This run uses the ASAP7 PDK with modified .lib files. The gates' delay, capacitance and power values were changed, so the results differ from those of the original ASAP7. The other PDK files (.lef, .gds, wire RC) are unchanged.

[src/rtl/jtag_pkg.sv]
// Shared types and TMS walk patterns for the JTAG master.
// Patterns are stored LSB-first: bit 0 is driven in the first TCK period.
package jtag_pkg;

   typedef enum logic [1:0] {
      CMD_TAP_RESET = 2'd0,
      CMD_IR_SCAN   = 2'd1,
      CMD_DR_SCAN   = 2'd2,
      CMD_RSVD      = 2'd3
   } cmd_type_e;

   typedef enum logic [2:0] {
      IDLE,
      SEQ_PRE,
      SHIFT,
      SEQ_POST,
      RESP
   } state_e;

   localparam logic [7:0] TMS_RESET  = 8'b0001_1111;
   localparam logic [2:0] RESET_LEN  = 3'd6;
   localparam logic [7:0] TMS_IR_PRE = 8'b0000_0011;
   localparam logic [2:0] IR_PRE_LEN = 3'd4;
   localparam logic [7:0] TMS_DR_PRE = 8'b0000_0001;
   localparam logic [2:0] DR_PRE_LEN = 3'd3;
   localparam logic [7:0] TMS_POST   = 8'b0000_0001;
   localparam logic [2:0] POST_LEN   = 3'd2;

   function automatic logic [7:0] pre_tms(input cmd_type_e t);
      case (t)
         CMD_TAP_RESET: pre_tms = TMS_RESET;
         CMD_IR_SCAN:   pre_tms = TMS_IR_PRE;
         default:       pre_tms = TMS_DR_PRE;
      endcase
   endfunction

   function automatic logic [2:0] pre_len(input cmd_type_e t);
      case (t)
         CMD_TAP_RESET: pre_len = RESET_LEN;
         CMD_IR_SCAN:   pre_len = IR_PRE_LEN;
         default:       pre_len = DR_PRE_LEN;
      endcase
   endfunction

endpackage

[src/rtl/jtag_tck_gen.sv]
// TCK divider: square wave of 2*CLK_DIV clk cycles, low half first, parked low when disabled.
// rise_pulse/fall_pulse flag the clk cycle whose closing edge moves TCK.
module jtag_tck_gen #(
   parameter int CLK_DIV = 2
) (
   input  logic clk,
   input  logic rst_n,
   input  logic enable,
   output logic TCK,
   output logic rise_pulse,
   output logic fall_pulse
);

   localparam int DW = (CLK_DIV > 1) ? $clog2(CLK_DIV) : 1;
   localparam logic [DW-1:0] DIV_LOAD = DW'(CLK_DIV - 1);

   logic [DW-1:0] div_q;
   logic          tc;

   assign tc         = (div_q == '0);
   assign rise_pulse = enable && tc && !TCK;
   assign fall_pulse = enable && tc && TCK;

   always_ff @(posedge clk or negedge rst_n) begin
      if (!rst_n) begin
         div_q <= DIV_LOAD;
         TCK   <= 1'b0;
      end else if (!enable) begin
         div_q <= DIV_LOAD;
         TCK   <= 1'b0;
      end else if (tc) begin
         div_q <= DIV_LOAD;
         TCK   <= ~TCK;
      end else begin
         div_q <= div_q - 1'b1;
      end
   end

endmodule

[src/rtl/jtag_master.sv]
// Command-driven JTAG master: TAP reset, IR scan and DR scan with TDO capture.
//
//   state    | meaning
//   IDLE     | cmd_ready high, TCK parked low
//   SEQ_PRE  | TMS walk from Run-Test/Idle into Shift-IR/DR (or 5x1,0 for TAP reset)
//   SHIFT    | cmd_len bits on TDI, TDO captured, TMS=1 on the last bit
//   SEQ_POST | TMS 1,0 through Update back to Run-Test/Idle
//   RESP     | response held until rsp_ready
module jtag_master
   import jtag_pkg::*;
#(
   parameter int CLK_DIV = 2,
   parameter int MAX_LEN = 32
) (
   input  logic                         clk,
   input  logic                         rst_n,
   input  logic                         cmd_valid,
   output logic                         cmd_ready,
   input  logic [1:0]                   cmd_type,
   input  logic [$clog2(MAX_LEN+1)-1:0] cmd_len,
   input  logic [MAX_LEN-1:0]           cmd_data,
   output logic                         rsp_valid,
   input  logic                         rsp_ready,
   output logic [MAX_LEN-1:0]           rsp_data,
   output logic                         rsp_err,
   output logic                         TCK,
   output logic                         TMS,
   output logic                         TDI,
   input  logic                         TDO
);

   localparam int LW = $clog2(MAX_LEN + 1);
   localparam int CW = (LW > 3) ? LW : 3;
   localparam logic [LW-1:0] MAX_LEN_L = LW'(MAX_LEN);

   state_e              state_q, state_nxt;
   cmd_type_e           typ_q, typ_nxt, new_typ;
   logic [LW-1:0]       len_q, len_nxt;
   logic [MAX_LEN-1:0]  data_q, data_nxt;
   logic [MAX_LEN-1:0]  cap_q, cap_nxt;
   logic [7:0]          pat_q, pat_nxt, pre_bits;
   logic [CW-1:0]       cnt_q, cnt_nxt;
   logic                tms_q, tms_nxt;
   logic                tdi_q, tdi_nxt;
   logic                err_q, err_nxt;
   logic                illegal;
   logic                tck_en, rise_pulse, fall_pulse;

   assign tck_en = (state_q == SEQ_PRE) || (state_q == SHIFT) || (state_q == SEQ_POST);

   jtag_tck_gen #(.CLK_DIV(CLK_DIV)) u_tck_gen (
      .clk        (clk),
      .rst_n      (rst_n),
      .enable     (tck_en),
      .TCK        (TCK),
      .rise_pulse (rise_pulse),
      .fall_pulse (fall_pulse)
   );

   // Length limits only matter for scans; a TAP reset ignores cmd_len.
   assign new_typ = cmd_type_e'(cmd_type);
   assign illegal = (new_typ == CMD_RSVD) ||
                    ((new_typ != CMD_TAP_RESET) && ((cmd_len == '0) || (cmd_len > MAX_LEN_L)));

   always_comb begin
      state_nxt = state_q;
      typ_nxt   = typ_q;
      len_nxt   = len_q;
      data_nxt  = data_q;
      cap_nxt   = cap_q;
      pat_nxt   = pat_q;
      cnt_nxt   = cnt_q;
      tms_nxt   = tms_q;
      tdi_nxt   = tdi_q;
      err_nxt   = err_q;
      pre_bits  = pre_tms(new_typ);

      case (state_q)
         IDLE: begin
            if (cmd_valid) begin
               typ_nxt  = new_typ;
               len_nxt  = cmd_len;
               data_nxt = cmd_data;
               cap_nxt  = '0;
               if (illegal) begin
                  err_nxt   = 1'b1;
                  state_nxt = RESP;
               end else begin
                  err_nxt   = 1'b0;
                  state_nxt = SEQ_PRE;
                  pat_nxt   = pre_bits;
                  cnt_nxt   = CW'(pre_len(new_typ)) - CW'(1);
                  tms_nxt   = pre_bits[0];
                  tdi_nxt   = 1'b0;
               end
            end
         end

         SEQ_PRE: begin
            if (fall_pulse) begin
               if (cnt_q == '0) begin
                  if (typ_q == CMD_TAP_RESET) begin
                     state_nxt = RESP;
                  end else begin
                     state_nxt = SHIFT;
                     cnt_nxt   = CW'(len_q) - CW'(1);
                     tms_nxt   = (len_q == LW'(1));
                     tdi_nxt   = data_q[0];
                  end
               end else begin
                  cnt_nxt = cnt_q - CW'(1);
                  pat_nxt = pat_q >> 1;
                  tms_nxt = pat_nxt[0];
               end
            end
         end

         SHIFT: begin
            // First captured bit ends up at the bottom after right-alignment.
            if (rise_pulse)
               cap_nxt = MAX_LEN'({TDO, cap_q} >> 1);
            if (fall_pulse) begin
               if (cnt_q == '0) begin
                  state_nxt = SEQ_POST;
                  pat_nxt   = TMS_POST;
                  cnt_nxt   = CW'(POST_LEN) - CW'(1);
                  tms_nxt   = TMS_POST[0];
                  tdi_nxt   = 1'b0;
               end else begin
                  cnt_nxt  = cnt_q - CW'(1);
                  data_nxt = data_q >> 1;
                  tdi_nxt  = data_nxt[0];
                  tms_nxt  = (cnt_q == CW'(1));
               end
            end
         end

         SEQ_POST: begin
            if (fall_pulse) begin
               if (cnt_q == '0) begin
                  state_nxt = RESP;
               end else begin
                  cnt_nxt = cnt_q - CW'(1);
                  pat_nxt = pat_q >> 1;
                  tms_nxt = pat_nxt[0];
               end
            end
         end

         RESP: begin
            if (rsp_ready)
               state_nxt = IDLE;
         end

         default: state_nxt = IDLE;
      endcase
   end

   always_ff @(posedge clk or negedge rst_n) begin
      if (!rst_n) begin
         state_q <= IDLE;
         typ_q   <= CMD_TAP_RESET;
         len_q   <= '0;
         data_q  <= '0;
         cap_q   <= '0;
         pat_q   <= '0;
         cnt_q   <= '0;
         tms_q   <= 1'b1;
         tdi_q   <= 1'b0;
         err_q   <= 1'b0;
      end else begin
         state_q <= state_nxt;
         typ_q   <= typ_nxt;
         len_q   <= len_nxt;
         data_q  <= data_nxt;
         cap_q   <= cap_nxt;
         pat_q   <= pat_nxt;
         cnt_q   <= cnt_nxt;
         tms_q   <= tms_nxt;
         tdi_q   <= tdi_nxt;
         err_q   <= err_nxt;
      end
   end

   assign cmd_ready = (state_q == IDLE);
   assign rsp_valid = (state_q == RESP);
   assign rsp_err   = (state_q == RESP) && err_q;
   assign rsp_data  = ((state_q == RESP) && !err_q) ? (cap_q >> (MAX_LEN_L - len_q)) : '0;
   assign TMS       = tms_q;
   assign TDI       = tdi_q;

endmodule
[config.mk]
export PLATFORM = asap7
export DESIGN_NAME = jtag_master
export DESIGN_NICKNAME = d
export VERILOG_FILES = /design/src/rtl/jtag_pkg.sv /design/src/rtl/jtag_tck_gen.sv /design/src/rtl/jtag_master.sv
export SDC_FILE = /design/constraint.sdc
export NUM_CORES = 1
export LEC_CHECK = 0
export BUFFER_PORTS_ARGS = -buffer_cell BUFx4_ASAP7_75t_R
export CAP_MARGIN = 20
export CORE_MARGIN = 2.5
export CORE_UTILIZATION = 60
export CORNER = WC
export CTS_BUF_LIST = BUFx16f_ASAP7_75t_R
export DETAILED_ROUTE_END_ITERATION = 12
export GPL_ROUTABILITY_DRIVEN = 0
export GPL_TIMING_DRIVEN = 0
export PLACE_DENSITY = 0.88
export SLEW_MARGIN = 20
export SYNTH_ARGS = -nofsm -noshare
export SYNTH_HDL_FRONTEND = slang
export SYNTH_HIERARCHICAL = 1
export SYNTH_MINIMUM_KEEP_SIZE = 0
export SYNTH_SLANG_ARGS = --single-unit
export WC_NLDM_LIB_FILES = /design/modified/asap7sc7p5t_AO_RVT_SS_nldm_211120.lib /design/modified/asap7sc7p5t_INVBUF_RVT_SS_nldm_220122.lib /design/modified/asap7sc7p5t_OA_RVT_SS_nldm_211120.lib /design/modified/asap7sc7p5t_SIMPLE_RVT_SS_nldm_211120.lib /design/modified/asap7sc7p5t_SEQ_RVT_SS_nldm_220123.lib
[constraint.sdc]
# times in ps, capacitances in fF
create_clock -name clk -period 2320 [get_ports clk]
set_clock_uncertainty 5 [all_clocks]
set_input_delay 464 -clock clk [delete_from_list [all_inputs] [get_ports clk]]
set_output_delay 464 -clock clk [all_outputs]
set_load 0.5 [all_outputs]
[asap7_excerpts/config.mk]
# Excerpt of asap7/config.mk
# A value set with ?= is a default, which the design's own settings replace.
export DONT_USE_CELLS          = *x1p*_ASAP7* *xp*_ASAP7*
export DONT_USE_CELLS          += SDF* ICG*
export IO_PLACER_H             ?= M4
export IO_PLACER_V             ?= M5
export MIN_ROUTING_LAYER       ?= M2
export MIN_CLK_ROUTING_LAYER   ?= M4
export MAX_ROUTING_LAYER       ?= M7
[asap7_excerpts/tech.lef]
# Excerpt of asap7/lef/asap7_tech_1x_201209.lef
LAYER M1
  TYPE ROUTING ;
  DIRECTION VERTICAL ;
  PITCH 0.036 ;
  WIDTH 0.018 ;
END M1
LAYER M2
  TYPE ROUTING ;
  DIRECTION HORIZONTAL ;
  WIDTH 0.018 ;
  PITCH 0.045 0.036 ;
END M2
LAYER M3
  TYPE ROUTING ;
  DIRECTION VERTICAL ;
  PITCH 0.036 ;
  WIDTH 0.018 ;
END M3
LAYER M4
  TYPE ROUTING ;
  DIRECTION HORIZONTAL ;
  PITCH 0.048 ;
  WIDTH 0.024 ;
END M4
LAYER M5
  TYPE ROUTING ;
  DIRECTION VERTICAL ;
  PITCH 0.048 ;
  WIDTH 0.024 ;
END M5
LAYER M6
  TYPE ROUTING ;
  DIRECTION HORIZONTAL ;
  PITCH 0.064 ;
  WIDTH 0.032 ;
END M6
LAYER M7
  TYPE ROUTING ;
  DIRECTION VERTICAL ;
  PITCH 0.064 ;
  WIDTH 0.032 ;
  TYPE ROUTING ;
  DIRECTION VERTICAL ;
END M7
# Excerpt of asap7/lef/asap7sc7p5t_28_R_1x_220121a.lef
SITE asap7sc7p5t
  CLASS CORE ;
  SIZE 0.054 BY 0.270 ;
END asap7sc7p5t
[asap7_excerpts/setRC.tcl]
# Excerpt of asap7/setRC.tcl
# Resistance in kohm and capacitance in fF, per um of wire. Final timing uses extracted values instead.
set_layer_rc -layer M2 -resistance 4.62311E-02 -capacitance 1.84542E-01
set_layer_rc -layer M3 -resistance 3.63251E-02 -capacitance 1.53955E-01
set_layer_rc -layer M4 -resistance 2.03083E-02 -capacitance 1.89434E-01
set_layer_rc -layer M5 -resistance 1.93005E-02 -capacitance 1.71593E-01
set_layer_rc -layer M6 -resistance 1.18619E-02 -capacitance 1.76146E-01
set_layer_rc -layer M7 -resistance 1.25311E-02 -capacitance 1.47030E-01
set_wire_rc -signal -resistance 3.23151E-02 -capacitance 1.73323E-01
set_wire_rc -clock -resistance 5.13971E-02 -capacitance 1.44549E-01
[asap7_excerpts/modified/cells.lib]
/* Modified .lib (not the original ASAP7 values) */
/* Excerpt of the modified library that the flow read. Cells: for some kinds of gate, the type with
   the most instances after synthesis of the first run. It also covers part of the worst setup path
   after synthesis of the first run. Some of that path's arcs have their delay table, with only the
   index points near the path's slews and loads. Of an arc's conditions, only those that set its
   delay on the path are kept. Further tables are examples, with their first few index points only.
   All files have the units and conditions of the first. Everything else is left out. */
/* /design/modified/asap7sc7p5t_AO_RVT_SS_nldm_211120.lib (modified) */
library (asap7sc7p5t_AO_RVT_SS_nldm_211120) {
  delay_model : table_lookup;
  capacitive_load_unit (1,ff);
  leakage_power_unit : "1pW";
  time_unit : "1ps";
  voltage_unit : "1V";
  input_threshold_pct_fall : 50;
  input_threshold_pct_rise : 50;
  nom_voltage : 0.63;
  output_threshold_pct_fall : 50;
  output_threshold_pct_rise : 50;
  slew_lower_threshold_pct_fall : 10;
  slew_lower_threshold_pct_rise : 10;
  slew_upper_threshold_pct_fall : 90;
  slew_upper_threshold_pct_rise : 90;
  lu_table_template (delay_template_7x7_x1) {
    variable_1 : input_net_transition;
    variable_2 : total_output_net_capacitance;
  }
  cell (AO32x1_ASAP7_75t_R) {
    area : 0.11664;
    pin (Y) {
      direction : output;
      function : "(A1 * A2 * A3) + (B1 * B2)";
      timing () {
        related_pin : "B1";
        timing_sense : positive_unate;
        timing_type : combinational;
        when : "(A1 * A2 * !A3 * B2)";
        cell_rise (delay_template_7x7_x1) {
          index_1 ("20, 40, 80");
          index_2 ("0.72, 1.44");
          values ( \
            "53.9316, 62.6765", \
            "63.0837, 71.8173", \
            "77.9861, 87.0764" \
          );
        }
      }
    }
    pin (A1) {
      direction : input;
      capacitance : 0.443629;
    }
    pin (A2) {
      direction : input;
      capacitance : 0.363711;
    }
    pin (A3) {
      direction : input;
      capacitance : 0.409596;
    }
    pin (B1) {
      direction : input;
      capacitance : 0.394622;
    }
    pin (B2) {
      direction : input;
      capacitance : 0.354439;
    }
  }
  cell (AOI21x1_ASAP7_75t_R) {
    area : 0.11664;
    leakage_power () {
      value : 1302.31;
    }
    pin (Y) {
      direction : output;
      function : "(!A1 * !B) + (!A2 * !B)";
    }
    pin (A1) {
      direction : input;
      capacitance : 0.977977;
    }
    pin (A2) {
      direction : input;
      capacitance : 0.841084;
    }
    pin (B) {
      direction : input;
      capacitance : 1.01303;
    }
  }
}
/* /design/modified/asap7sc7p5t_INVBUF_RVT_SS_nldm_220122.lib (modified) */
library (asap7sc7p5t_INVBUF_RVT_SS_nldm_211120) {
  lu_table_template (delay_template_7x7_x1) {
    variable_1 : input_net_transition;
    variable_2 : total_output_net_capacitance;
  }
  cell (BUFx2_ASAP7_75t_R) {
    area : 0.0729;
    leakage_power () {
      value : 1414.43;
    }
    pin (Y) {
      direction : output;
      function : "A";
      timing () {
        related_pin : "A";
        timing_sense : positive_unate;
        timing_type : combinational;
        cell_rise (delay_template_7x7_x1) {
          index_1 ("20, 40");
          index_2 ("1.44, 2.88");
          values ( \
            "40.6599, 47.8317", \
            "49.9147, 57.1144" \
          );
        }
      }
    }
    pin (A) {
      direction : input;
      capacitance : 0.53689;
    }
  }
  cell (INVx1_ASAP7_75t_R) {
    area : 0.04374;
    leakage_power () {
      value : 381.865;
    }
    pin (Y) {
      direction : output;
      function : "!A";
      timing () {
        related_pin : "A";
        timing_sense : negative_unate;
        timing_type : combinational;
        cell_rise (delay_template_7x7_x1) {
          index_1 ("5, 10, 20");
          index_2 ("0.72, 1.44");
          values ( \
            "9.63795, 14.1846", \
            "11.3543, 15.9323", \
            "14.7537, 19.4279" \
          );
        }
      }
    }
    pin (A) {
      direction : input;
      capacitance : 0.630855;
    }
  }
}
/* /design/modified/asap7sc7p5t_OA_RVT_SS_nldm_211120.lib (modified) */
library (asap7sc7p5t_OA_RVT_SS_nldm_211120) {
  lu_table_template (delay_template_7x7_x1) {
    variable_1 : input_net_transition;
    variable_2 : total_output_net_capacitance;
  }
  power_lut_template (power_template_7x7_x1) {
    variable_1 : input_transition_time;
    variable_2 : total_output_net_capacitance;
  }
  cell (OA211x2_ASAP7_75t_R) {
    area : 0.11664;
    leakage_power () {
      value : 2558.98;
    }
    pin (Y) {
      direction : output;
      function : "(A1 * B * C) + (A2 * B * C)";
      timing () {
        related_pin : "C";
        timing_sense : positive_unate;
        timing_type : combinational;
        when : "(A1 * A2 * B)";
        cell_fall (delay_template_7x7_x1) {
          index_1 ("40, 80, 160");
          index_2 ("1.44, 2.88");
          values ( \
            "106.932, 116.818", \
            "130.722, 140.483", \
            "172.485, 183.018" \
          );
        }
      }
      internal_power () {
        related_pin : "C";
        when : "(!A1 * A2 * B)";
        rise_power (power_template_7x7_x1) {
          index_1 ("5, 10");
          index_2 ("1.44, 2.88");
          values ( \
            "0.167277, 0.17166", \
            "0.16649, 0.170887" \
          );
        }
      }
    }
    pin (A1) {
      direction : input;
      capacitance : 0.438942;
    }
    pin (A2) {
      direction : input;
      capacitance : 0.466961;
    }
    pin (B) {
      direction : input;
      capacitance : 0.353994;
    }
    pin (C) {
      direction : input;
      capacitance : 0.363901;
    }
  }
}
/* /design/modified/asap7sc7p5t_SIMPLE_RVT_SS_nldm_211120.lib (modified) */
library (asap7sc7p5t_SIMPLE_RVT_SS_nldm_211120) {
  lu_table_template (delay_template_7x7_x1) {
    variable_1 : input_net_transition;
    variable_2 : total_output_net_capacitance;
  }
  power_lut_template (power_template_7x7_x1) {
    variable_1 : input_transition_time;
    variable_2 : total_output_net_capacitance;
  }
  cell (AND3x1_ASAP7_75t_R) {
    area : 0.08748;
    leakage_power () {
      value : 1357.02;
    }
    pin (Y) {
      direction : output;
      function : "(A * B * C)";
      timing () {
        related_pin : "A";
        timing_sense : positive_unate;
        timing_type : combinational;
        cell_rise (delay_template_7x7_x1) {
          index_1 ("5, 10");
          index_2 ("0.72, 1.44");
          values ( \
            "34.6284, 40.9278", \
            "35.9355, 42.1978" \
          );
        }
      }
    }
    pin (A) {
      direction : input;
      capacitance : 0.614508;
    }
    pin (B) {
      direction : input;
      capacitance : 0.572469;
    }
    pin (C) {
      direction : input;
      capacitance : 0.571584;
    }
  }
  cell (MAJx2_ASAP7_75t_R) {
    area : 0.13122;
    leakage_power () {
      value : 1641.3;
    }
    pin (Y) {
      direction : output;
      function : "(A * B) + (A * C) + (B * C)";
      timing () {
        related_pin : "A";
        timing_sense : positive_unate;
        timing_type : combinational;
        cell_rise (delay_template_7x7_x1) {
          index_1 ("5, 10");
          index_2 ("1.44, 2.88");
          values ( \
            "54.5412, 64.6711", \
            "57.1649, 67.2666" \
          );
        }
      }
    }
    pin (A) {
      direction : input;
      capacitance : 0.639262;
    }
    pin (B) {
      direction : input;
      capacitance : 1.20316;
    }
    pin (C) {
      direction : input;
      capacitance : 1.01501;
    }
  }
  cell (NAND2x1_ASAP7_75t_R) {
    area : 0.08748;
    leakage_power () {
      value : 897.512;
    }
    pin (Y) {
      direction : output;
      function : "(!A) + (!B)";
      timing () {
        related_pin : "B";
        timing_sense : negative_unate;
        timing_type : combinational;
        cell_rise (delay_template_7x7_x1) {
          index_1 ("40, 80, 160");
          index_2 ("2.88, 5.76, 11.52");
          values ( \
            "41.5758, 61.298, 100.285", \
            "55.783, 77.1514, 116.111", \
            "75.8253, 105.135, 148.782" \
          );
        }
      }
    }
    pin (A) {
      direction : input;
      capacitance : 0.943397;
    }
    pin (B) {
      direction : input;
      capacitance : 0.942933;
    }
  }
  cell (NOR2x1_ASAP7_75t_R) {
    area : 0.08748;
    leakage_power () {
      value : 933.246;
    }
    pin (Y) {
      direction : output;
      function : "(!A * !B)";
      timing () {
        related_pin : "A";
        timing_sense : negative_unate;
        timing_type : combinational;
        cell_rise (delay_template_7x7_x1) {
          index_1 ("5, 10");
          index_2 ("0.72, 1.44, 2.88");
          values ( \
            "12.9686, 17.2932, 25.848", \
            "14.4864, 18.8431, 27.433" \
          );
        }
      }
    }
    pin (A) {
      direction : input;
      capacitance : 0.968411;
    }
    pin (B) {
      direction : input;
      capacitance : 0.984324;
    }
  }
  cell (OR3x1_ASAP7_75t_R) {
    area : 0.08748;
    leakage_power () {
      value : 1357.97;
    }
    pin (Y) {
      direction : output;
      function : "(A) + (B) + (C)";
      timing () {
        related_pin : "A";
        timing_sense : positive_unate;
        timing_type : combinational;
        cell_rise (delay_template_7x7_x1) {
          index_1 ("5, 10");
          index_2 ("0.72, 1.44");
          values ( \
            "32.1488, 40.2933", \
            "35.0633, 43.2478" \
          );
        }
      }
      internal_power () {
        related_pin : "C";
        rise_power (power_template_7x7_x1) {
          index_1 ("5, 10");
          index_2 ("0.72, 1.44");
          values ( \
            "0.0976475, 0.10115", \
            "0.0956958, 0.0991993" \
          );
        }
      }
    }
    pin (A) {
      direction : input;
      capacitance : 0.505245;
    }
    pin (B) {
      direction : input;
      capacitance : 0.470031;
    }
    pin (C) {
      direction : input;
      capacitance : 0.47051;
    }
  }
  cell (TIEHIx1_ASAP7_75t_R) {
    area : 0.04374;
    leakage_power () {
      value : 0.654542;
    }
    pin (H) {
      direction : output;
      function : "1";
    }
  }
  cell (XNOR2x2_ASAP7_75t_R) {
    area : 0.16038;
    leakage_power () {
      value : 3509.56;
    }
    pin (Y) {
      direction : output;
      function : "(A * B) + (!A * !B)";
      timing () {
        related_pin : "B";
        timing_sense : negative_unate;
        timing_type : combinational;
        when : "!A";
        cell_fall (delay_template_7x7_x1) {
          index_1 ("20, 40, 80");
          index_2 ("2.88, 5.76");
          values ( \
            "62.165, 71.2996", \
            "67.6423, 76.7683", \
            "75.4145, 84.5385" \
          );
        }
      }
    }
    pin (A) {
      direction : input;
      capacitance : 0.902191;
    }
    pin (B) {
      direction : input;
      capacitance : 0.858791;
    }
  }
}
/* /design/modified/asap7sc7p5t_SEQ_RVT_SS_nldm_220123.lib (modified) */
library (asap7sc7p5t_SEQ_RVT_SS_nldm_220123) {
  lu_table_template (delay_template_7x7) {
    variable_1 : input_net_transition;
    variable_2 : total_output_net_capacitance;
  }
  power_lut_template (passive_power_template_7x1) {
    variable_1 : input_transition_time;
  }
  cell (DFFASRHQNx1_ASAP7_75t_R) {
    area : 0.37908;
    leakage_power () {
      value : 3603.95;
    }
    pin (QN) {
      direction : output;
      function : "IQN";
      timing () {
        related_pin : "CLK";
        timing_sense : non_unate;
        timing_type : rising_edge;
        cell_fall (delay_template_7x7) {
          index_1 ("5, 10");
          index_2 ("0.72, 1.44, 2.88");
          values ( \
            "74.7211, 83.4195, 96.6214", \
            "76.425, 85.143, 98.3475" \
          );
        }
      }
    }
    pin (CLK) {
      direction : input;
      capacitance : 0.564177;
      internal_power () {
        when : "(!D * !RESETN * !SETN * !QN)";
        rise_power (passive_power_template_7x1) {
          index_1 ("5, 10, 20");
          values ( \
            "0.216513, 0.21491, 0.21237" \
          );
        }
      }
    }
    pin (D) {
      direction : input;
      capacitance : 0.686154;
    }
    pin (RESETN) {
      direction : input;
      capacitance : 0.915233;
    }
    pin (SETN) {
      direction : input;
      capacitance : 1.33433;
    }
    ff (IQN,IQNN) {
      clear : "!SETN";
      clocked_on : "CLK";
      next_state : "!D";
      preset : "!RESETN";
    }
  }
}
(results with the modified .lib)
# Yosys cells after proc, flatten, opt, wreduce, memory -nomap -nowiden
# Cells that the tools add are included.
[classes] eq_ne=25 shift=1 add_sub_neg=5 n_reduce_logical=30 bitwise_logic=2 n_lt_le_gt_ge=1 n_mux=64
[op_table] operator="$mux W32" count=6
[op_table] operator="$pmux W32 S2" count=2
[op_table] operator="$mux W6" count=9
[op_table] operator="$mux W8" count=6
[op_table] operator="$mux W3" count=13
[op_table] operator="$shr A32 B6 Y32" count=1
[op_table] operator="$pmux W6 S4" count=1
[op_table] operator="$pmux W8 S3" count=1
[op_table] operator="$ne A2 B2 Y1 const B" count=11
[op_table] operator="$mux W1" count=21
[op_table] operator="$reduce_and A8 Y1" count=2
[op_table] operator="$pmux W3 S5" count=1
[op_table] operator="$reduce_and A7 Y1" count=2
[op_table] operator="$eq A6 B1 Y1 const B" count=2
[op_table] operator="$logic_not A6 Y1" count=2
[op_table] operator="$sub A6 B1 Y6 const B" count=2
[op_table] operator="$ne A2 B1 Y1 const B" count=5
[op_table] operator="$pmux W5 S2" count=1
[op_table] operator="$eq A3 B2 Y1 const B" count=2
[op_table] operator="$gt A6 B6 Y1 const B" count=1
[op_table] operator="$logic_and A1 B1 Y1" count=6
[op_table] operator="$pmux W3 S2" count=1
[op_table] operator="$reduce_bool A3 Y1" count=2
[op_table] operator="$sub A6 B6 Y6 const A" count=1
[op_table] operator="other kinds (20)" count=27
[totals] word_cells=140 inputBits=45 regBits=94 output_inout_bits=38

# Depth between registers and ports, before layout
# Gate-level depths: netlist of the first run.
[depth] depth_word=11 ltp_mapped=11 ltp_nobuf=10

# Modules after synthesis
# Netlist of the first run, hierarchy kept.
[by_module_without_submodules] module="jtag_master" cells_per_inst=746 n_inst=1 area_each_um2=97.511
[by_module_without_submodules] module="jtag_tck_gen" cells_per_inst=10 n_inst=1 area_each_um2=1.531

# Worst setup path before layout of the first run
# Ideal clock, no wire load.
[synth_path] kind="flip-flop to output port" from="reg len_q[1]" to="out rsp_data[11]" path_stages_with_launch=10 setup_slack_ps=1208.8 arrival_time_ps=642.2 path_buffers=4 cell_sequence="DFFASRHQNx1 -> BUFx2 -> BUFx2 -> NAND2x1 -> XNOR2x2 -> BUFx2 -> OA211x2 -> AOI21x1 -> AO32x1 -> BUFx2"
[synth_via] elab_chain_len=3
[synth_rtl] element="from (decl)" line="jtag_master.sv:38" text="logic [LW-1:0] len_q, len_nxt;"
[synth_rtl] element="from (signal assigned)" line="jtag_master.sv:174" text="len_q <= len_nxt;"
[synth_rtl] element="$sub A6 B6 Y6" line="jtag_master.sv:188" text="assign rsp_data = ((state_q == RESP) && !err_q) ? (cap_q >> (MAX_LEN_L - len_q)) : '0;"
[synth_rtl] element="$shr A32 B6 Y32" line="jtag_master.sv:188"
[synth_rtl] element="$mux W32" line="jtag_master.sv:188"
[synth_rtl] element="to (decl)" line="jtag_master.sv:24" text="output logic [MAX_LEN-1:0] rsp_data,"
# Every way passes these cells.

# Final worst setup path of the first run
[layout_path] from="reg len_q[1]" to="out rsp_data[1]"
# Same word-level chain as after synthesis.

# Use of the excerpt's cells after synthesis of the first run
[synth_cells_by_type] cell_type="OA211x2" count=100 area_um2=11.664
[synth_cells_by_type] cell_type="DFFASRHQNx1" count=90 area_um2=34.117
[synth_cells_by_type] cell_type="OR3x1" count=80 area_um2=6.998
[synth_cells_by_type] cell_type="BUFx2" count=66 area_um2=4.811
[synth_cells_by_type] cell_type="NAND2x1" count=56 area_um2=4.899
[synth_cells_by_type] cell_type="AOI21x1" count=39 area_um2=4.549
[synth_cells_by_type] cell_type="AND3x1" count=26 area_um2=2.274
[synth_cells_by_type] cell_type="INVx1" count=26 area_um2=1.137
[synth_cells_by_type] cell_type="NOR2x1" count=25 area_um2=2.187
[synth_cells_by_type] cell_type="XNOR2x2" count=8 area_um2=1.283
[synth_cells_by_type] cell_type="AO32x1" count=7 area_um2=0.816
[synth_cells_by_type] cell_type="MAJx2" count=2 area_um2=0.262
[synth_cells_by_type] cell_type="TIEHIx1" count=2 area_um2=0.087
[synth_cells_by_type] cell_type="types not in the excerpt (26)" count=229 area_um2=23.955
[synth_cells_by_type] cell_type="all cells" count=756 area_um2=99.042

# Cell delays on the worst setup path before layout of the first run
# Ideal clock, no wire load.
[synth_path_start] kind="flip-flop to output port" launch_clk_at_ps=0.0
[synth_path_arcs] cell_type="DFFASRHQNx1" pins="CLK->QN" edges="rise->fall" input_slew_ps=0.0 output_load_fF=1.70 cell_delay_ps=84.0
[synth_path_arcs] cell_type="BUFx2" pins="A->Y" edges="fall->fall" input_slew_ps=44.2 output_load_fF=4.62 cell_delay_ps=68.9
[synth_path_arcs] cell_type="BUFx2" pins="A->Y" edges="fall->fall" input_slew_ps=41.6 output_load_fF=6.00 cell_delay_ps=72.9
[synth_path_arcs] cell_type="NAND2x1" pins="B->Y" edges="fall->rise" input_slew_ps=50.2 output_load_fF=3.18 cell_delay_ps=47.3
[synth_path_arcs] cell_type="XNOR2x2" pins="B->Y" edges="rise->fall" input_slew_ps=63.0 output_load_fF=3.45 cell_delay_ps=73.9
[synth_path_arcs] cell_type="BUFx2" pins="A->Y" edges="fall->fall" input_slew_ps=30.0 output_load_fF=4.67 cell_delay_ps=62.6
[synth_path_arcs] cell_type="OA211x2" pins="C->Y" edges="fall->fall" input_slew_ps=41.5 output_load_fF=1.01 cell_delay_ps=104.9
[synth_path_arcs] cell_type="AOI21x1" pins="B->Y" edges="fall->rise" input_slew_ps=35.3 output_load_fF=0.39 cell_delay_ps=29.6
[synth_path_arcs] cell_type="AO32x1" pins="B1->Y" edges="rise->rise" input_slew_ps=34.2 output_load_fF=0.54 cell_delay_ps=58.2
[synth_path_arcs] cell_type="BUFx2" pins="A->Y" edges="rise->rise" input_slew_ps=28.8 output_load_fF=0.50 cell_delay_ps=40.0
[synth_path_end] arrival_time_ps=642.2 required_ps=1851.0 setup_slack_ps=1208.8

(results with the modified .lib)
==> results of run 1 <==
-- worst max-delay path by stage --
stage | end | slack (ps)
finish | rsp_data[1] | 970
floorplan | rsp_data[11] | 1209
global placement | rsp_data[1] | 1090
detailed placement | rsp_data[1] | 1089
CTS | rsp_data[1] | 974
global route | rsp_data[1] | 946
-- per-layer routing --
| metal | track usage | routed length, µm |
|---|---|---|
| M7 | 0 | 0 |
| M5 | 0.0194 | 52 |
| M4 | 0.0309 | 341 |
| M2 | 0.205 | 836 |
| M3 | 0.176 | 1180 |
| M6 | 0 | 0 |
-- cells in the mapped netlist, types with 2 or more instances --
master	n
AND2x2_ASAP7_75t_R	21
OAI22x1_ASAP7_75t_R	5
OA21x2_ASAP7_75t_R	41
NOR3x1_ASAP7_75t_R	2
BUFx2_ASAP7_75t_R	66
OR4x2_ASAP7_75t_R	2
AOI211x1_ASAP7_75t_R	4
OAI21x1_ASAP7_75t_R	44
TIEHIx1_ASAP7_75t_R	2
NOR2x1_ASAP7_75t_R	25
OA211x2_ASAP7_75t_R	100
DFFASRHQNx1_ASAP7_75t_R	90
NAND2x1_ASAP7_75t_R	56
INVx1_ASAP7_75t_R	26
AO32x1_ASAP7_75t_R	7
OR2x2_ASAP7_75t_R	36
OR3x1_ASAP7_75t_R	80
AND3x2_ASAP7_75t_R	2
AO21x1_ASAP7_75t_R	38
XOR2x2_ASAP7_75t_R	2
XNOR2x1_ASAP7_75t_R	2
AOI21x1_ASAP7_75t_R	39
AO221x1_ASAP7_75t_R	3
MAJx2_ASAP7_75t_R	2
AND5x1_ASAP7_75t_R	2
AND4x1_ASAP7_75t_R	8
XNOR2x2_ASAP7_75t_R	8
BUFx3_ASAP7_75t_R	6
OR5x1_ASAP7_75t_R	2
AND3x1_ASAP7_75t_R	26
-- sequential cells by signal, indices dropped and copies added (netlist names), 2 cells and up --
register and flops:
pat_q 4, state_q 3, typ_q 2, cap_q 32, cnt_q 6, len_q 6
data_q 32
-- power by group --
group	internal [µW]	switching, µW	leakage, µW
registers	61.1	19.8	0.190
logic	119	111	1.02
clock network	35.4	18.8	0.0635
-- worst max-delay path, cell delays in order (launching register included) --
cell and delay, ps:
DFFASRHQNx1_ASAP7_75t_R 96, BUFx2_ASAP7_75t_R 78, BUFx2_ASAP7_75t_R 87, NAND2x1_ASAP7_75t_R 58, XNOR2x2_ASAP7_75t_R 81, BUFx2_ASAP7_75t_R 74
OR3x1_ASAP7_75t_R 87, OA21x2_ASAP7_75t_R 58, AO21x1_ASAP7_75t_R 56, OAI22x1_ASAP7_75t_R 35, BUFx4_ASAP7_75t_R 72
-- area by class of cell --
type / count / share of cell area
buffer: 72 / 0.0447
clock buffer: 11 / 0.0295
clock inverter: 5 / 0.00818
inverter: 27 / 0.0101
multi-input combinational: 565 / 0.488
sequential: 90 / 0.286
tap: 92 / 0.0225
tie: 90 / 0.0329
timing repair buffer: 85 / 0.0787
-- per-stage QoR --
step	instance area (µm²)	hold WS [ps]	setup WS [ps]
after CTS	119	83.0	974
after global routing	119	85.1	946
final	119	81.9	970
after global placement	114	82.2	1090
after detailed placement	115	83.3	1089
after floorplan	103	79.3	1209
-- kinds of logic after synthesis --
group / synth area share
buffers and inverters: 0.0661
other: 0.000883
DFF: 0.344
and+or+nand+nor: 0.240
xor gates and xnor gates: 0.0197
AOI/OAI and AO/OA: 0.327
adders and majority gates: 0.00265
==> metrics.txt, run 1 <==
result of the run=finished clean; core region area=approximately 160 µm²; fin crit share=0.582; synthesized instance count=between 700 and 800; initial cell density of the core=0.623; maximum fanout count along the critical path=10; fillers=between 800 and 900; # H-tree levels=3; PD cells=roughly 3100 mW/mm²; launching point of the worst reg2reg path=state_q[2]; number of max-slew violations in the final report=0; Layout Area Growth over Synthesis=20.6%; Min Clock Period, post-route=between 1000 and 1500 ps; critical hold path startpoint=data_q[3]; Synth area leaders=DFFASRHQNx1_ASAP7_75t_R, OA211x2_ASAP7_75t_R, OR3x1_ASAP7_75t_R; initial DRC count=a little over 300; Syn. warnings=33; sequential standard cell area=between 30 and 40 µm²; commonest non-fill, non-tap cell in the layout=OA211x2_ASAP7_75t_R; clock tree from TritonCTS=built; GRT Total Usage=0.0887; total clock buffers created by CTS=9; number of flip-flops and latches in the synthesized netlist=90; Resize count post-CTS=0; worst setup path startpoint=len_q[1]; Post-CTS Setup Inserts=0; Worst slew margin=0.523; Remaining DRCs=0; Mapped Avg Cell Area=about 0.13 µm²; detail-routed net length per standard cell=between 2 and 2.5 µm; Fmax achieved=approximately 0.74 GHz; Critical Setup Path Class=register to primary output; number of sinks on the clock net=90; critical register-to-register path endpoint=TMS; vias in the first global route=between 7000 and 8000; overall power consumption=roughly 370 µW; count of input and output buffers=82; DIE AREA=319 µm²; register clock-pin slew on the reported worst setup and hold paths=28 ps; ratio of cells with drive above 1 in the final layout=0.418; number of failing hold endpoints at the final stage=0; depth of the worst hold-timing path=1; Cell variety after synth=39; Multi-input gate area=just under 60 µm²; number of cells in the finished layout apart from fillers=between 1000 and 1500; maximum number of pins on one net before global-route repair=28; async set-reset flop share out of synthesis=1.00; endpoint class of the critical path=primary output; net count of the finished layout=around 1000; source-to-sink clock delay at the later pin of the worst-skew pair=about 100 ps; worst IR drop on VDD=0.000960 V; CP arrival=roughly 900 ps; Ant. Diodes=0; I/O Pins=between 80 and 90; master cell of the clock root buffer=BUFx16f_ASAP7_75t_R; number of nets still failing antenna checks after routing=0; synthesized cell area=roughly 99 µm²; endpoint of the worst hold path=data_q[3]; highest-count cells in the layout ignoring fill and taps=OA211x2_ASAP7_75t_R, DFFASRHQNx1_ASAP7_75t_R, TIEHIx1_ASAP7_75t_R; Register-to-Register Setup Slack=approximately 1500 ps; die width=roughly 18 µm; CP startpoint kind=register; Worst Path Required=between 1500 and 2000 ps; overflow left after global routing=0; placed wire-length estimate=1.90 mm; transition time of the tightest slew-check pin=153 ps; maximum buffer depth of the clock tree=2; share of the synthesized area in the top cell type=0.344; portion of the post-synthesis area used by sequential elements=0.344; wire length of the first global-routing pass=3.78 mm; total leakage power=roughly 1.3 µW; setup_tns=0 ps; Maximum Capacitance Violations=0; Worst R2R Path Depth=9; fin util=0.752; total via count after detailed routing=~8200; number of placement rows=46; unrepaired setup endpoints after global routing=false; vertical extent of the die=around 18 µm; number of instances in the placed design=just over 1000; cell taking the most area after synthesis=DFFASRHQNx1_ASAP7_75t_R; HP Class=register to register; detail-routed via count per cell=7.94; first drt pass iteration count=4; dominant synthesized flop cell=DFFASRHQNx1_ASAP7_75t_R; number of setup violations in the final report=0; # hold bufs at CTS=0; final WL=approximately 2.4 mm
Note: power is estimated with default switching activity, not from simulation.
==> run 2: changes to the inputs <==
--- a/config.mk
+++ b/config.mk
@@ -5,16 +5,17 @@
 export SDC_FILE = /design/constraint.sdc
 export NUM_CORES = 1
 export LEC_CHECK = 0
+export ABC_AREA = 1
 export BUFFER_PORTS_ARGS = -buffer_cell BUFx4_ASAP7_75t_R
 export CAP_MARGIN = 20
 export CORE_MARGIN = 2.5
-export CORE_UTILIZATION = 60
+export CORE_UTILIZATION = 55
 export CORNER = WC
 export CTS_BUF_LIST = BUFx16f_ASAP7_75t_R
 export DETAILED_ROUTE_END_ITERATION = 12
 export GPL_ROUTABILITY_DRIVEN = 0
 export GPL_TIMING_DRIVEN = 0
-export PLACE_DENSITY = 0.88
+export PLACE_DENSITY = 0.84
 export SLEW_MARGIN = 20
 export SYNTH_ARGS = -nofsm -noshare
 export SYNTH_HDL_FRONTEND = slang
==> constraint.sdc (replaced) <==
# times in ps, capacitances in fF
create_clock -name clk -period 1210 [get_ports clk]
set_clock_uncertainty 5 [all_clocks]
set_input_delay 242 -clock clk [delete_from_list [all_inputs] [get_ports clk]]
set_output_delay 242 -clock clk [all_outputs]
set_load 0.5 [all_outputs]
(results with the modified .lib)
==> run 2 against run 1 <==
- non-clock buffer count down 19
- core utilization down 9.5 points
- clock-buffer cell count down 2
- first-iteration DRC count down 56%
- flip-flop and latch count unchanged
- setup slack worse by 690 ps
- critical path depth up 1
- sequential share of layout area down 4.5 points
- via count about the same
- hold slack better by 0.91 ps
- final cell count up 24%
- area after synthesis up 23%
==> metrics.txt, run 2 <==
fin crit share=0.770; GRT Total Usage=0.0725 (-0.0162); number of max-slew violations in the final report=0 (unchanged); largest incremental delay on the critical path=88 ps (-7 ps); Min Clock Period, post-route=just over 900 ps; number of nets still failing antenna checks after routing=0 (unchanged); worst setup path startpoint=len_q[0]; Resize count post-CTS=0 (unchanged); Synth area leaders=DFFASRHQNx1_ASAP7_75t_R, NOR2x1_ASAP7_75t_R, NOR3x1_ASAP7_75t_R; number of setup violations in the final report=0 (unchanged); number of logic stages on the critical path including buffering=11 (+1); detail-routed net length per standard cell=1.82 µm (-22%); setup_tns=0 ps (unchanged); maximum buffer depth of the clock tree=2 (unchanged); highest-count cells in the layout ignoring fill and taps=NOR2x1_ASAP7_75t_R, DFFASRHQNx1_ASAP7_75t_R, TIEHIx1_ASAP7_75t_R; clock tree from TritonCTS=built; Maximum Capacitance Violations=0 (unchanged); overflow left after global routing=0 (unchanged); result of the run=finished clean; Post-CTS Setup Inserts=0 (unchanged); number of flip-flops and latches in the synthesized netlist=90 (unchanged); CP startpoint kind=register; source-to-sink clock delay at the later pin of the worst-skew pair=101 ps (about the same); cell area after layout=142 µm² (+19%); total via count after detailed routing=8227 (-0.085%); ratio of cells with drive above 1 in the final layout=0.220 (-0.198); fillers=1152 (+41%); cell taking the most area after synthesis=DFFASRHQNx1_ASAP7_75t_R; DIE AREA=395 µm² (+24%); initial cell density of the core=0.563 (-0.0598); synthesized instance count=990 (+31%); Ant. Diodes=0 (unchanged); cell with the largest stage delay on the worst path=DFFASRHQNx1_ASAP7_75t_R; register clock-pin slew on the reported worst setup and hold paths=26 ps (-2 ps); Remaining DRCs=0 (unchanged); Critical Setup Path Class=register to primary output; final WL=2.33 mm (-3.1%); launching point of the worst reg2reg path=state_q[0]; commonest cells in the synthesized netlist=NOR2x1_ASAP7_75t_R, DFFASRHQNx1_ASAP7_75t_R, NOR3x1_ASAP7_75t_R, INVx1_ASAP7_75t_R, AO21x1_ASAP7_75t_R; most common cell in the netlist=NOR2x1_ASAP7_75t_R; fin util=0.657 (-0.0949); Mapped Avg Cell Area=0.123 µm² (-6.3%); master cell of the clock root buffer=BUFx16f_ASAP7_75t_R; Register-to-Register Setup Slack=559 ps (-912 ps); endpoint class of the critical path=primary output; count of buffer and inverter cells on the critical path=4 (unchanged); Routed M2 length=936 µm (+12%); Worst R2R Path Depth=13 (+4); first drt pass iteration count=2 (-2); routed wire length on M3=1.15 mm (-2.4%); I/O Pins=83 (unchanged); leading registers by flop count=cap_q x32, data_q x32; # H-tree levels=3 (unchanged); Critical Path Sink=rsp_data[3]; vias in the first global route=7664 (+6.8%); Cell variety after synth=34 (-13%); CP arrival=685 ps (-196 ps); die width=19.9 µm (+11%); commonest non-fill, non-tap cell in the layout=NOR2x1_ASAP7_75t_R; wire length of the first global-routing pass=3.78 mm (-0.11%); instance area at placement=138 µm² (+20%); Routed M4 length=213 µm (-38%); count of input and output buffers=81 (-1.2%); initial DRC count=134 (-56%); detail-routed via count per cell=6.40 (-19%); Fmax achieved=about 1.1 GHz; placed wire-length estimate=1.95 mm (+2.8%); critical register-to-register path endpoint=cnt_q[0]; number of failing hold endpoints at the final stage=0 (unchanged); Worst path top cell family by delay=buffers and inverters; vertical extent of the die=19.9 µm (+11%); net count of the finished layout=1217 (+24%); dominant synthesized flop cell=DFFASRHQNx1_ASAP7_75t_R; HP Class=register to register; # hold bufs at CTS=0 (unchanged); transition time of the tightest slew-check pin=148 ps (-4.43 ps); core region area=216 µm² (+36%); maximum number of pins on one net before global-route repair=44 (+57%); number of placement rows=54 (+17%); Syn. warnings=33 (unchanged); Layout Area Growth over Synthesis=16.6%; total clock buffers created by CTS=9 (unchanged); maximum fanout count along the critical path=10 (unchanged); Worst slew margin=0.537 (+0.0138); cell chain of the critical path=BUFx6f -> NAND2x2 -> NOR2x1 -> XOR2x2 -> INVx2 -> BUFx3 -> OAI21x1 -> NAND2x1 -> NAND2x1 -> NAND2x2 -> BUFx4; unrepaired setup endpoints after global routing=false; share of the synthesized area in the top cell type=0.281 (-0.0637); synthesized cell area=122 µm² (+23%); Worst Path Required=963 ps (-888 ps); async set-reset flop share out of synthesis=1.00 (unchanged); number of sinks on the clock net=90 (unchanged); portion of the post-synthesis area used by sequential elements=0.281 (-0.0637)
## run 2: logic make-up after synthesis
family / share of synthesized area
simple gates: 0.486
buf+inv: 0.0855
flops: 0.281
compound gates: 0.137
xor+xnor: 0.0106
other cells: 0.000720
## run 2: how the worst min path moves through the flow
stage | start | end | slack, ps | depth (start not counted)
2_1_floorplan | data_q[10] | data_q[10] | 80 | 1
3_3_place_gp | data_q[4] | data_q[4] | 83 | 1
3_5_place_dp | data_q[24] | data_q[24] | 83 | 1
4_1_cts | data_q[4] | data_q[4] | 84 | 1
5_1_grt | data_q[23] | data_q[23] | 86 | 1
6_report | data_q[4] | data_q[4] | 83 | 1
## run 2: routing by layer
layer | track usage | up-vias | part of all wire
M1 | - | 3384 | -
M2 | 0.170 | 4410 | 0.40
M3 | 0.147 | 395 | 0.49
M4 | 0.0227 | 38 | 0.091
M5 | 0.0123 | 0 | 0.015
M6 | 0 | 0 | 0
M7 | 0 | - | 0
## run 2: stage by stage
step / hold slack, ps / setup WS, ps / instances
2_1_floorplan: 79.6 / 477 / 1078
3_3_place_gp: 82.9 / 390 / 1267
3_5_place_dp: 83.2 / 386 / 1269
4_1_cts: 83.6 / 277 / 1285
5_1_grt: 86.2 / 252 / 1285
6_report: 82.8 / 278 / 1285
## run 2: cell type report
cell class / instances / area (µm²) / share of cell area
Sequential cell: 90 / 34.1 / 0.241
Multi-Input combinational cell: 756 / 76.9 / 0.543
Timing Repair Buffer: 83 / 9.24 / 0.0652
Clock inverter: 7 / 1.04 / 0.00731
Tie cell: 90 / 3.94 / 0.0278
Tap cell: 108 / 3.15 / 0.0222
Inverter: 87 / 3.98 / 0.0281
Buffer: 55 / 6.42 / 0.0453
Clock buffer: 9 / 2.89 / 0.0204
## run 2: worst register-to-register path: cells and delay by family, from the launching register on
family                 cells  stage delay, ps
DFF                        1              86
buffers and inverters      3             145
and+or+nand+nor           10             387
Power of run 2 is left out: the tool's default activity adds up to more than one toggle a clock period on the data nets, which glitch-free logic cannot reach.
==> run 3: changes to the inputs <==
--- a/config.mk
+++ b/config.mk
@@ -9,13 +9,13 @@
 export BUFFER_PORTS_ARGS = -buffer_cell BUFx4_ASAP7_75t_R
 export CAP_MARGIN = 20
 export CORE_MARGIN = 2.5
-export CORE_UTILIZATION = 55
+export CORE_UTILIZATION = 60
 export CORNER = WC
 export CTS_BUF_LIST = BUFx16f_ASAP7_75t_R
 export DETAILED_ROUTE_END_ITERATION = 12
 export GPL_ROUTABILITY_DRIVEN = 0
 export GPL_TIMING_DRIVEN = 0
-export PLACE_DENSITY = 0.84
+export PLACE_DENSITY = 0.87
 export SLEW_MARGIN = 20
 export SYNTH_ARGS = -nofsm -noshare
 export SYNTH_HDL_FRONTEND = slang
==> constraint.sdc (replaced) <==
# times in ps, capacitances in fF
create_clock -name clk -period 930 [get_ports clk]
set_clock_uncertainty 5 [all_clocks]
set_input_delay 186 -clock clk [delete_from_list [all_inputs] [get_ports clk]]
set_output_delay 186 -clock clk [all_outputs]
set_load 0.5 [all_outputs]
(results with the modified .lib)
==> run 3 against run 2 <==
- via count barely moved
- die area decreased by 6.3%
- clock-buffer cell count up 1
- cell area is 0.15% higher
- final cell count is 0.47% lower
- register-to-register slack got worse by 280 ps
- core utilization up 7.2 points
- setup slack lost 220 ps
- largest cell class unchanged
- non-clock buffer count unchanged
- critical path depth unchanged
- flip-flop and latch count unchanged
- first-iteration DRC count increased by 19%
==> metrics.txt, run 3 (synthesis results as in run 2) <==
Worst slew margin=0.556 (+0.0196); unrepaired setup endpoints after global routing=false; Resize count post-CTS=0 (unchanged); cell area after layout=142 µm² (+0.15%); cell chain of the critical path=BUFx6f -> NAND2x2 -> NOR2x1 -> XOR2x2 -> INVx2 -> BUFx3 -> OAI21x1 -> NAND2x1 -> NAND2x1 -> NAND2x2 -> BUFx4; vias in the first global route=7669 (+0.065%); first drt pass iteration count=3 (+1); CP arrival=681 ps (-3 ps); core region area=195 µm² (-9.7%); Remaining DRCs=0 (unchanged); number of max-slew violations in the final report=0 (unchanged); maximum number of pins on one net before global-route repair=46 (+4.5%); Maximum Capacitance Violations=0 (unchanged); master cell of the clock root buffer=BUFx16f_ASAP7_75t_R; source-to-sink clock delay at the later pin of the worst-skew pair=100 ps (about the same); pre-CTS setup slack=162 ps (-224 ps); Worst Path Required=739 ps (-224 ps); net count of the finished layout=1217 (unchanged); Post-CTS Setup Inserts=0 (unchanged); count of buffer and inverter cells on the critical path=4 (unchanged); Worst path top cell family by delay=buffers and inverters; leading registers by flop count=cap_q x32, data_q x32; total via count after detailed routing=8225 (-0.024%); HP Class=register to register; detail-routed net length per standard cell=1.80 µm (-0.82%); number of failing hold endpoints at the final stage=0 (unchanged); register clock-pin slew on the reported worst setup and hold paths=29 ps (+3 ps); fin crit share=0.938; die width=19.2 µm (-3.2%); maximum fanout count along the critical path=10 (unchanged); final worst-path setup slack=57.8 ps (-221 ps); vertical extent of the die=19.2 µm (-3.2%); number of placement rows=51 (-5.6%); transition time of the tightest slew-check pin=142 ps (-6.26 ps); commonest non-fill, non-tap cell in the layout=NOR2x1_ASAP7_75t_R; number of setup violations in the final report=0 (unchanged); GRT Total Usage=0.0769 (+0.00441); Min Clock Period, post-route=872 ps; number of nets still failing antenna checks after routing=0 (unchanged); routed wire length on M3=1.13 mm (-2.0%); overflow left after global routing=0 (unchanged); instance area at placement=137 µm² (-0.21%); Register-to-Register Setup Slack=277 ps (-283 ps); fillers=996 (-14%); placed wire-length estimate=1.95 mm (about the same); Ant. Diodes=0 (unchanged); result of the run=finished clean; maximum buffer depth of the clock tree=2 (unchanged); # hold bufs at CTS=0 (unchanged); endpoint class of the critical path=primary output; fin util=0.728 (+0.0716); CP startpoint kind=register; Critical Setup Path Class=register to primary output; ratio of cells with drive above 1 in the final layout=0.220 (unchanged); Layout Area Growth over Synthesis=16.8%; final WL=2.30 mm (-1.3%); highest-count cells in the layout ignoring fill and taps=NOR2x1_ASAP7_75t_R, DFFASRHQNx1_ASAP7_75t_R, TIEHIx1_ASAP7_75t_R; DIE AREA=370 µm² (-6.3%); wire length of the first global-routing pass=3.77 mm (-0.24%); total clock buffers created by CTS=9 (unchanged); clock tree from TritonCTS=built; number of sinks on the clock net=90 (unchanged); I/O Pins=83 (unchanged); largest incremental delay on the critical path=88 ps (about the same); detail-routed via count per cell=6.43 (+0.44%); initial DRC count=160 (+19%); count of input and output buffers=81 (unchanged); cell with the largest stage delay on the worst path=DFFASRHQNx1_ASAP7_75t_R; Routed M4 length=218 µm (+2.3%); initial cell density of the core=0.624 (+0.0605); setup_tns=0 ps (unchanged); sequential standard cell area=34.1 µm² (unchanged); Routed M2 length=920 µm (-1.7%); Fmax achieved=between 1 and 1.5 GHz; # H-tree levels=3 (unchanged); Multi-input gate area=76.9 µm² (unchanged)
-- run 3: layout make-up --
class / count / area share
multi-input combinational: 756 / 0.542
sequential: 90 / 0.240
timing repair buffer: 83 / 0.0643
buffer: 55 / 0.0452
inverter: 87 / 0.0280
tie: 90 / 0.0277
clock buffer: 10 / 0.0226
tap: 102 / 0.0210
clock inverter: 6 / 0.00863
-- run 3: worst register-to-register path: cells and delay by family (launching register included) --
family,cells,stage delay (ps)
DFF,1,85
buffers and inverters,3,147
and+or+nand+nor,10,389
-- run 3: worst paths after layout --
check,startpoint,to,depth (start not counted)
setup reg to reg,state_q[0],cnt_q[0],13
hold reg to reg,data_q[9],data_q[9],1
max in group asynchronous,rst_n,cap_q[2],3
min in group asynchronous,rst_n,data_q[12],1
hold / removal,data_q[9],data_q[9],1
setup / recovery,len_q[0],rsp_data[3],11
-- run 3: per-layer routing --
metal | GRT usage | up-vias | share of wire
M4 | 0.0244 | 30 | 0.095
M6 | 0 | 0 | 0
M5 | 0.0145 | 0 | 0.017
M3 | 0.154 | 367 | 0.49
M7 | 0 | - | 0
M2 | 0.180 | 4444 | 0.40
M1 | - | 3384 | -
-- run 3: stage by stage --
stage	std cells	hold WS (ps)
after CTS	1279	83.7
after detailed placement	1263	83.3
after global placement	1261	82.8
final	1279	82.8
after floorplan	1078	79.6
after global routing	1279	82.7
Power of run 3 is left out for the same reason.
